--- src/rtl/psr_cond_unit.sv ---
// Processor status register with a shadow flag stack for interrupts and a
// 4-bit branch-condition evaluator behind a one-deep valid/ready output stage.
module psr_cond_unit #(
  parameter int STACK_DEPTH = 4
) (
  input  logic                          clk,
  input  logic                          reset,
  input  logic [4:0]                    flags_in,
  input  logic                          flag_we,
  input  logic                          flag_save,
  input  logic                          flag_restore,
  input  logic                          eval_valid,
  input  logic [3:0]                    eval_cond,
  output logic                          eval_ready,
  output logic                          br_valid,
  output logic                          br_taken,
  input  logic                          br_ready,
  output logic [4:0]                    flags_out,
  output logic [$clog2(STACK_DEPTH):0]  stk_depth,
  output logic                          stk_err
);

  localparam int AW = $clog2(STACK_DEPTH);
  localparam int DW = AW + 1;

  logic [4:0]    r_psr;
  logic [4:0]    r_stack [STACK_DEPTH];
  logic [DW-1:0] r_depth;
  logic          r_err;
  logic          r_brValid;
  logic          r_brTaken;

  logic          w_full;
  logic          w_empty;
  logic          w_doPush;
  logic          w_doPop;
  logic          w_stkFault;
  logic [AW-1:0] w_topIdx;
  logic [4:0]    w_top;
  logic [4:0]    w_evalFlags;
  logic          w_accept;
  logic          w_result;

  // Flags are packed {N,Z,F,L,C}.
  function automatic logic condTrue(input logic [3:0] c, input logic [4:0] f);
    logic fc, fl, ff, fz, fn;
    fc = f[0];
    fl = f[1];
    ff = f[2];
    fz = f[3];
    fn = f[4];
    case (c)
      4'h0:    condTrue = fz;
      4'h1:    condTrue = !fz;
      4'h2:    condTrue = fc;
      4'h3:    condTrue = !fc;
      4'h4:    condTrue = fl;
      4'h5:    condTrue = !fl;
      4'h6:    condTrue = fn;
      4'h7:    condTrue = !fn;
      4'h8:    condTrue = ff;
      4'h9:    condTrue = !ff;
      4'hA:    condTrue = !fl && !fz;
      4'hB:    condTrue = fl || fz;
      4'hC:    condTrue = !fn && !fz;
      4'hD:    condTrue = fn || fz;
      4'hE:    condTrue = 1'b1;
      default: condTrue = 1'b0;
    endcase
  endfunction

  // A simultaneous save and restore is a conflict: neither happens.
  assign w_full      = (r_depth == DW'(STACK_DEPTH));
  assign w_empty     = (r_depth == '0);
  assign w_doPush    = flag_save && !flag_restore && !w_full;
  assign w_doPop     = flag_restore && !flag_save && !w_empty;
  assign w_stkFault  = (flag_save && flag_restore) ||
                       (flag_save && w_full) ||
                       (flag_restore && w_empty);
  assign w_topIdx    = AW'(r_depth - DW'(1));
  assign w_top       = r_stack[w_topIdx];
  assign w_evalFlags = flag_we ? flags_in : (w_doPop ? w_top : r_psr);
  assign w_result    = condTrue(eval_cond, w_evalFlags);
  assign eval_ready  = !r_brValid || br_ready;
  assign w_accept    = eval_valid && eval_ready;

  always_ff @(posedge clk or posedge reset) begin
    if (reset) begin
      r_psr   <= '0;
      r_depth <= '0;
      r_err   <= 1'b0;
    end else begin
      if (flag_we)
        r_psr <= flags_in;
      else if (w_doPop)
        r_psr <= w_top;
      if (w_doPush)
        r_depth <= r_depth + DW'(1);
      else if (w_doPop)
        r_depth <= r_depth - DW'(1);
      if (w_stkFault)
        r_err <= 1'b1;
    end
  end

  // Stack contents need no reset; only the depth decides what is valid.
  always_ff @(posedge clk) begin
    if (w_doPush)
      r_stack[r_depth[AW-1:0]] <= r_psr;
  end

  always_ff @(posedge clk or posedge reset) begin
    if (reset) begin
      r_brValid <= 1'b0;
      r_brTaken <= 1'b0;
    end else if (w_accept) begin
      r_brValid <= 1'b1;
      r_brTaken <= w_result;
    end else if (br_ready) begin
      r_brValid <= 1'b0;
    end
  end

  assign br_valid  = r_brValid;
  assign br_taken  = r_brTaken;
  assign flags_out = r_psr;
  assign stk_depth = r_depth;
  assign stk_err   = r_err;

endmodule

--- config.mk ---
export PLATFORM = asap7
export DESIGN_NAME = psr_cond_unit
export DESIGN_NICKNAME = d
export VERILOG_FILES = /design/src/rtl/psr_cond_unit.sv
export SDC_FILE = /design/constraint.sdc
export NUM_CORES = 1
export LEC_CHECK = 0
export ABC_AREA = 0
export BUFFER_PORTS_ARGS = -buffer_cell BUFx4_ASAP7_75t_R
export CAP_MARGIN = 5
export CORE_MARGIN = 1
export CORE_UTILIZATION = 27
export CORNER = TC
export DETAILED_ROUTE_END_ITERATION = 10
export HOLD_SLACK_MARGIN = 5.0
export SYNTH_ARGS = -nofsm -noshare
export SYNTH_HDL_FRONTEND = slang
export SYNTH_SLANG_ARGS = --single-unit
--- constraint.sdc ---
# times in ps, capacitances in fF
create_clock -name clk -period 690 [get_ports clk]
set_input_delay 103.5 -clock clk [delete_from_list [all_inputs] [get_ports clk]]
set_output_delay 103.5 -clock clk [all_outputs]
set_load 0.5 [all_outputs]
# Word-level counts from Yosys, hierarchy flattened

Memory sizes are Yosys's and may differ from the RTL's.
Cells that the tools add are included.

Logic and storage cells: 61
Flip-flop bits (word level): 11
Memory bits (writable): 20
Input bits: 16
Memories kept: 1
Output and inout port bits: 12

Mux-type cells: 9
$add $sub $neg: 2
Reduce and logical (&&, ||, !) cells: 29
Equality and inequality tests: 15

Memories:

| name    | depth | bits a word | read ports | clocked after Yosys merged registers in | write ports | line | source |
|---|---|---|---|---|---|---|---|
| r_stack | 4     | 5           | 1          | 0                                       | 1           | 27   | `logic [4:0] r_stack [STACK_DEPTH];` |

Operator list:

| kind                | count |
|---|---|
| $eq 4x4->1 const B  | 7 |
| $eq 4x3->1 const B  | 4 |
| $pmux 1 s15         | 1 |
| $logic_and 1x1->1   | 10 |
| $logic_not 1->1     | 10 |
| $mux 5              | 2 |
| $eq 4x2->1 const B  | 2 |
| $mux 3              | 2 |
| $logic_or 1x1->1    | 5 |
| $eq 4x1->1 const B  | 1 |
| $logic_not 4->1     | 1 |
| $mux 1              | 4 |
| $reduce_bool 2->1   | 2 |
| $add 3x1->3 const B | 1 |
| $eq 3x3->1 const B  | 1 |
| $logic_not 3->1     | 1 |
| $sub 3x1->3 const B | 1 |

# Depth between registers and ports, before layout

Gate-level depths: netlist of run 1.

Depth after elaboration: 8
Mapped depth: 10
Mapped depth without buffers: 7

# Worst setup path after synthesis of run 1

OpenSTA, ideal clock, no wires.

Path type: input port to flip-flop
From: input flag_save
To: register r_brTaken, in the netlist br_taken
Data arrival time: 338.6 ps
Data required time: 681.2 ps
Setup slack: 342.6 ps
Setup time: 8.8 ps
Stages: 8
Path buffers: 2
Cell sequence: BUFx3 -> OR3x1 -> BUFx6f -> OR4x1 -> AO32x1 -> AO221x1 -> OR3x1 -> OA31x2

Word-level cells in the longest chain between the ends: 8
Elaborated cells on any way between the ends: 15
Classes of those cells: mux: 3; reduce/logical: 12

RTL lines:

| what                                        | line   | source |
|---|---|---|
| start: declaration                          | 10     | `input logic flag_save,` |
| $logic_not 1->1 *                           | 76     | `assign w_doPop = flag_restore && !flag_save && !w_empty;` |
| $logic_and 1x1->1 * (2 in series)           | 76     |  |
| $mux 5 * (2 in series)                      | --     |  |
| $logic_not 1->1, on equally long branches   | --     |  |
| $logic_and 1x1->1, on equally long branches | 65, 63 |  |
| $pmux 1 s15 *                               | 52     | `case (c)` |
| end signal: assignment                      | 118    | `r_brTaken <= w_result;` |
| end: declaration                            | 31     | `logic r_brTaken;` |

Every way passes the cells marked *; elsewhere a longest branch is shown, timed or not.
A chain may end at the register's enable or synchronous reset.

# Final worst setup path of run 1

From: register r_depth[0], in the netlist stk_depth[0]
To: register r_brTaken, in the netlist br_taken

Word-level cells in the longest chain between the ends: 8
Elaborated cells on any way between the ends: 17
Classes of those cells: add/sub: 1; mux: 3; reduce/logical: 12; memory: 1

RTL lines:

| what                                                | line   | source |
|---|---|---|
| start: declaration                                  | 28     | `logic [DW-1:0] r_depth;` |
| start signal: assignment                            | 98     | `r_depth <= r_depth + DW'(1);` |
| start signal: assignment                            | 100    | `r_depth <= r_depth - DW'(1);` |
| branches (longest 3 deep; another with $mem_v2 4x5) | --     |  |
| $mux 5 * (2 in series)                              | --     |  |
| $logic_not 1->1, on equally long branches           | --     |  |
| $logic_and 1x1->1, on equally long branches         | 65, 63 |  |
| $pmux 1 s15 *                                       | 52     |  |

Every way passes the cells marked *.

==> results.py, run 1 <==
metrics = {
    "setup_path": {
        "r2r_setup_slack_ps": 312,
        "cp_max_fo": 11,
        "r2r-start": "stk_depth[0]",
        "critPathKind": "flip-flop to flip-flop",
        "cp-endpoint": "br_taken",
        "startpoint": "stk_depth[0]",
        "arrival_ps": 426,
        "crit_required_ps": 738,
        "r2r_cells": 7,
        "end_kind": "flip-flop",
        "start_kind": "flip-flop",
        "timing.rr.end": "br_taken",
    },
    "clocking": {
        "root_buffer": "BUFx2",
        "clock_path_buffers": 2,
        "cts_sinks": 31,
        "path_clk_slew_ps": 32,
        "cts_tree": "built",
        "holdBufCountCts": 0,
        "cts_max_level": 2,
        "post-cts-setup-buffers": 0,
        "insertion_delay_ps": 52,
        "numCtsBuffers": 5,
        "cts_resized": 0,
    },
    "sta": {
        "hold_violations": 0,
        "worstMarginPinSlew_ps": 105,
        "skew_ps": 4.54,
        "rsz0062_at_grt": "false",
        "fin_crit_sh": 0.548,
        "finalSetupViolCount": 0,
        "drv_slew": 0,
        "tns_ps": 0,
        "slew_headroom": 0.673,
        "hold_ws_ps": 64.6,
        "worst_slack_ps": 312,
        "post-route-min-period_ps": 378,
        "max_freq_mhz": 2640,
    },
    "die": {
        "core-area_sq_um": 96.6,
        "start_util": 0.278,
        "num_rows": 36,
        "fp.dieW_um": 12.0,
        "num_io_pins": 28,
        "die_area_sq_um": 143,
        "die_h_um": 12.0,
    },
    "grt": {
        "track_usage": 0.0450,
        "grt-ovfl-total": 0,
        "grt_max_degree": 27,
        "grt_pass1_wl_um": 843,
        "grt_pass1_vias": 1795,
    },
    "finish": {
        "nets": 263,
        "post_layout_nonfiller_instances": 320,
        "antennaDiodeCount": 0,
        "final_cell_area_sq_um": 31.8,
        "final_cell_mix": "NAND2x1, INVx1, BUFx4",
        "fin_util": 0.329,
        "nFillCells": 467,
        "post_route_cells_drive_above_1_share": 0.355,
        "syn2layout_area_growth_pct": 18.5,
        "mostFrequentLayoutCell": "NAND2x1",
    },
    "routing": {
        "num_vias": 1855,
        "drt-total-wl_um": 510,
        "wire_per_inst_um": 1.59,
        "via_per_inst": 5.80,
        "drt_iter0_drc": 23,
        "dr.pass1.iters": 3,
        "drc_errors": 0,
        "ant_nets": 0,
    },
    "power_and_ir_drop": {
        "p_leak_nw": 23.4,
        "switching_share": 0.339,
        "pwr-share-comb": 0.431,
        "seqPwrFrac": 0.422,
        "power_switching_mw": 0.0829,
        "power_per_cell_area_mw_per_mm2": 7680,
        "peakVddDrop_mv": 1.74,
        "fin_total_pwr_mw": 0.244,
        "internal-power_mw": 0.161,
        "clkPwrFrac": 0.147,
    },
    "logic_synthesis": {
        "synth.distinct_cells": 31,
        "yosysWarningCount": 1,
        "synth_xor_area_frac": 0.0120,
        "syn_avg_cell_area_sq_um": 0.125,
        "synth-adder-area-share": 0,
        "synth-compound-area-share": 0.280,
        "synth_area_sq_um": 26.8,
        "synth-simple-area-share": 0.233,
        "netlist_instances": 215,
        "synth_seq_cells": 31,
        "synth_comb_area_leader": "compound AO/OA/AOI/OAI gates",
        "ys_seq_area_frac": 0.373,
    },
    "worst_hold_path": {
        "hold_class": "flip-flop to flip-flop",
    },
    "placed_design": {
        "dpl.hpwl_um": 378,
        "post-place-ws_ps": 304,
        "dp_cells": 312,
        "portBuffers": 27,
        "place_area_sq_um": 31.0,
        "globalplace.congestion": 0.535,
    },
    "outcome": {
        "status": "finished, final reports clean",
    },
    "job": {
        "drv_cap": 0,
    },
}
-- worst max-delay path, stage by stage (launching register included) --
cell         delay [ps]
DFFASRHQNx1          98
AND3x2               35
OR3x1                60
OR4x1                59
AO32x1               34
AO221x1              30
OR3x1                30
OA31x2               24
-- metal layers --
| layer | wire [um] | track usage |
|---|---|---|
| M2 | 212 | 0.0988 |
| M3 | 249 | 0.0872 |
| M4 | 27 | 0.0169 |
| M5 | 21 | 0.0169 |
| M6 | 0 | 0 |
| M7 | 0 | 0 |
-- power by group through the flow --
stage / Combinational [mW] / Sequential, mW / Clock, mW
floorplan: 0.0958 / 0.102 / 0
global placement: 0.105 / 0.106 / 0
detailed placement: 0.105 / 0.106 / 0
CTS: 0.106 / 0.103 / 0.0362
global route: 0.112 / 0.105 / 0.0382
finish: 0.105 / 0.103 / 0.0359
-- synthesized netlist by cell type --
| cell type | count | area, sq um |
|---|---|---|
| DFFHQNx1 | 20 | 5.83 |
| AND3x2 | 1 | 0.102 |
| OA211x2 | 11 | 1.28 |
| AND2x2 | 10 | 0.875 |
| NAND2x1 | 35 | 3.06 |
| OR3x1 | 6 | 0.525 |
| AOI22x1 | 3 | 0.437 |
| AO31x2 | 1 | 0.233 |
| XOR2x2 | 2 | 0.321 |
| OA31x2 | 1 | 0.219 |
| OAI21x1 | 3 | 0.350 |
| AO32x1 | 1 | 0.117 |
| AOI211x1 | 4 | 0.700 |
| OA21x2 | 21 | 2.14 |
| NOR2x1 | 3 | 0.262 |
| AO21x1 | 10 | 0.875 |
| OAI22x1 | 1 | 0.146 |
| OR4x1 | 6 | 0.612 |
| DFFASRHQNx1 | 11 | 4.17 |
| AO221x1 | 2 | 0.292 |
| AND4x1 | 2 | 0.204 |
| AO22x1 | 1 | 0.131 |
| INVx2 | 3 | 0.175 |
| INVx1 | 31 | 1.36 |
| OR2x2 | 2 | 0.175 |
| AND3x1 | 5 | 0.437 |
| AOI21x1 | 5 | 0.583 |
| BUFx6f | 2 | 0.292 |
| BUFx3 | 6 | 0.525 |
| TIEHIx1 | 1 | 0.0437 |
| BUFx2 | 5 | 0.365 |
-- cell families (layout without fill, tap and decap cells) --
kind of cell | Yosys count | after routing
compound gates | 64 | 64
xor+xnor | 2 | 2
flops | 31 | 31
simple gates | 70 | 70
other cells | 1 | 11
buf+inv | 47 | 70
-- state kept, by name, summed over array words and instances, names as in the netlist --
name / count
stk_err: 1
r_stack: 20
br_valid: 1
flags_out: 5
stk_depth: 3
br_taken: 1
-- final cells by class --
cell class | instances | area (sq um) | share of cell area
inverter | 34 | 1.53 | 0.0481
tie | 11 | 0.481 | 0.0151
tap | 72 | 2.10 | 0.0660
clock inverter | 1 | 0.0729 | 0.00229
sequential | 31 | 10.0 | 0.315
multi-input combinational | 136 | 14.1 | 0.443
clock buffer | 7 | 0.685 | 0.0215
timing repair buffer | 28 | 2.84 | 0.0894
-- worst min path at each step --
stage                  startpoint       endpoint  depth (start not counted)
floorplan           r_stack[1][0]  r_stack[1][0]                          2
global placement    r_stack[1][0]  r_stack[1][0]                          2
detailed placement  r_stack[1][0]  r_stack[1][0]                          2
CTS                 r_stack[1][0]  r_stack[1][0]                          2
global route        r_stack[3][2]  r_stack[3][2]                          2
finish              r_stack[1][0]  r_stack[1][0]                          2
Note: power is estimated with default switching activity, not from simulation.
==> run 2: changes to the inputs <==
- clock period: 690 -> 330 ps (I/O delays scaled with it)
==> run 2 against run 1 <==
Global-route usage is 0.11 points lower. Die area stayed put. Clock power is 68% higher. Via count is 3.7% higher. Core utilization is 0.65 points higher. Largest cell class unchanged.
==> results.py, run 2 (synthesis gave the netlist of run 1 again) <==
metrics = {
    "routing": {
        "dr.pass1.iters": 3,
        "drt_iter0_drc": 33,
        "via_per_inst": 5.87,
        "drt-total-wl_um": 501,
        "ant_nets": 0,
        "num_vias": 1924,
        "drc_errors": 0,
        "wire_per_inst_um": 1.53,
    },
    "grt": {
        "grt_pass1_vias": 1745,
        "grt-ovfl-total": 0,
        "grt_pass1_wl_um": 820,
        "grt_max_degree": 27,
        "track_usage": 0.0439,
    },
    "finish": {
        "fin_util": 0.336,
        "post_route_cells_drive_above_1_share": 0.379,
        "syn2layout_area_growth_pct": 20.8,
        "nets": 271,
        "post_layout_nonfiller_instances": 328,
        "final_cell_mix": "NAND2x1, INVx1, BUFx4",
        "antennaDiodeCount": 0,
        "largest_register_ffs": 20,
        "mostFrequentLayoutCell": "NAND2x1",
    },
    "power_and_ir_drop": {
        "pwr-share-comb": 0.464,
        "seqPwrFrac": 0.418,
        "internal-power_mw": 0.335,
        "switching_share": 0.342,
        "peakVddDrop_mv": 3.07,
        "power_per_cell_area_mw_per_mm2": 15700,
        "power_switching_mw": 0.174,
        "clkPwrFrac": 0.119,
        "p_leak_nw": 24.5,
    },
    "setup_path": {
        "cp_max_fo": 26,
        "r2r_setup_slack_ps": 8,
        "arrival_ps": 370,
        "cp-endpoint": "br_taken",
        "start_kind": "flip-flop",
        "crit_slowest_cell": "DFFASRHQNx1",
        "crit_path_cell_trace": "BUFx5, NAND2x1, OA211x2, OR4x1, AO31x2, AO221x1, OR3x1, OA31x2",
        "r2r-start": "stk_depth[1]",
        "startpoint": "stk_depth[1]",
        "r2r_cells": 8,
        "timing.rr.end": "br_taken",
        "cp.depth": 8,
        "critPathKind": "flip-flop to flip-flop",
        "slowest_delay_ps": 64,
        "crit_required_ps": 378,
        "crit_buf_inv": 1,
        "end_kind": "flip-flop",
        "crit_family": "compound AO/OA/AOI/OAI gates",
    },
    "worst_hold_path": {
        "hold_class": "input pin to flip-flop",
    },
    "sta": {
        "max_freq_mhz": 3110,
        "hold_violations": 0,
        "finalSetupViolCount": 0,
        "post-route-min-period_ps": 322,
        "hold_ws_ps": 19.5,
        "drv_slew": 0,
        "slew_headroom": 0.678,
        "skew_ps": 4.37,
        "rsz0062_at_grt": "false",
        "fin_crit_sh": 0.975,
        "tns_ps": 0,
        "worstMarginPinSlew_ps": 103,
    },
    "die": {
        "fp.dieW_um": 12.0,
        "die_h_um": 12.0,
        "die_area_sq_um": 143,
        "start_util": 0.278,
        "core-area_sq_um": 96.6,
        "num_rows": 36,
        "num_io_pins": 28,
    },
    "clocking": {
        "post-cts-setup-buffers": 0,
        "cts_tree": "built",
        "clock_path_buffers": 2,
        "path_clk_slew_ps": 31,
        "numCtsBuffers": 5,
        "cts_sinks": 31,
        "root_buffer": "BUFx2",
        "cts_max_level": 2,
        "insertion_delay_ps": 51,
    },
    "placed_design": {
        "dpl.hpwl_um": 390,
        "dp_cells": 320,
        "globalplace.congestion": 0.536,
        "portBuffers": 27,
    },
    "outcome": {
        "status": "finished, final reports clean",
    },
    "job": {
        "drv_cap": 0,
    },
}
run 2: layout make-up:
class | instances | area, sq um
clock buffer | 6 | 0.437
clock inverter | 2 | 0.146
fill | 481 | 64.2
inverter | 34 | 1.53
multi-input combinational | 136 | 14.1
sequential | 31 | 10.0
tap | 72 | 2.10
tie | 11 | 0.481
timing repair buffer | 36 | 3.63
run 2: power groups by stage:
| stage | clock network, mW | logic [mW] | registers [mW] |
|---|---|---|---|
| CTS | 0.0613 | 0.235 | 0.213 |
| detailed placement | 0 | 0.234 | 0.217 |
| finish | 0.0603 | 0.236 | 0.212 |
| floorplan | 0 | 0.200 | 0.213 |
| global placement | 0 | 0.232 | 0.218 |
| global route | 0.0657 | 0.249 | 0.215 |
run 2: metal layers:
| layer | GRT usage | wire [um] | up-vias |
|---|---|---|---|
| M1 | - | - | 785 |
| M2 | 0.101 | 211 | 1035 |
| M3 | 0.0828 | 241 | 78 |
| M4 | 0.0156 | 27 | 26 |
| M5 | 0.0152 | 21 | 0 |
| M6 | 0 | 0 | 0 |
| M7 | 0 | 0 | - |
run 2: how the worst min path moves through the flow:
stage / from / endpoint / slack (ps) / cells after the start
floorplan: reset / br_taken / 51 / 1
global placement: r_stack[1][0] / r_stack[1][0] / 65 / 2
detailed placement: r_stack[1][0] / r_stack[1][0] / 65 / 2
CTS: flags_in[0] / flags_out[0] / 19 / 3
global route: flags_in[0] / flags_out[0] / 17 / 3
finish: eval_valid / br_valid / 19 / 3
run 2: stage by stage:
step           power, mW  cell area, sq um  setup slack (ps)
6_report           0.509              32.4              8.32
5_1_grt            0.530              32.4              2.06
4_1_cts            0.509              32.3              1.08
3_5_place_dp       0.451              31.7              4.91
3_3_place_gp       0.449              31.7              8.58
2_1_floorplan      0.413              27.3              4.55
run 2: repair_timing:
item                                    in CTS  in global routing
resized for setup                            0                  4
hold buffers                                 0                  0
endpoints found under the setup margin       0                  1
hold endpoints to repair                     0                  0
run 2: tightest hold or removal path: cells and delay by family:
kind          cells  cell delay (ps)
simple gates      1                8
buf+inv           2               32
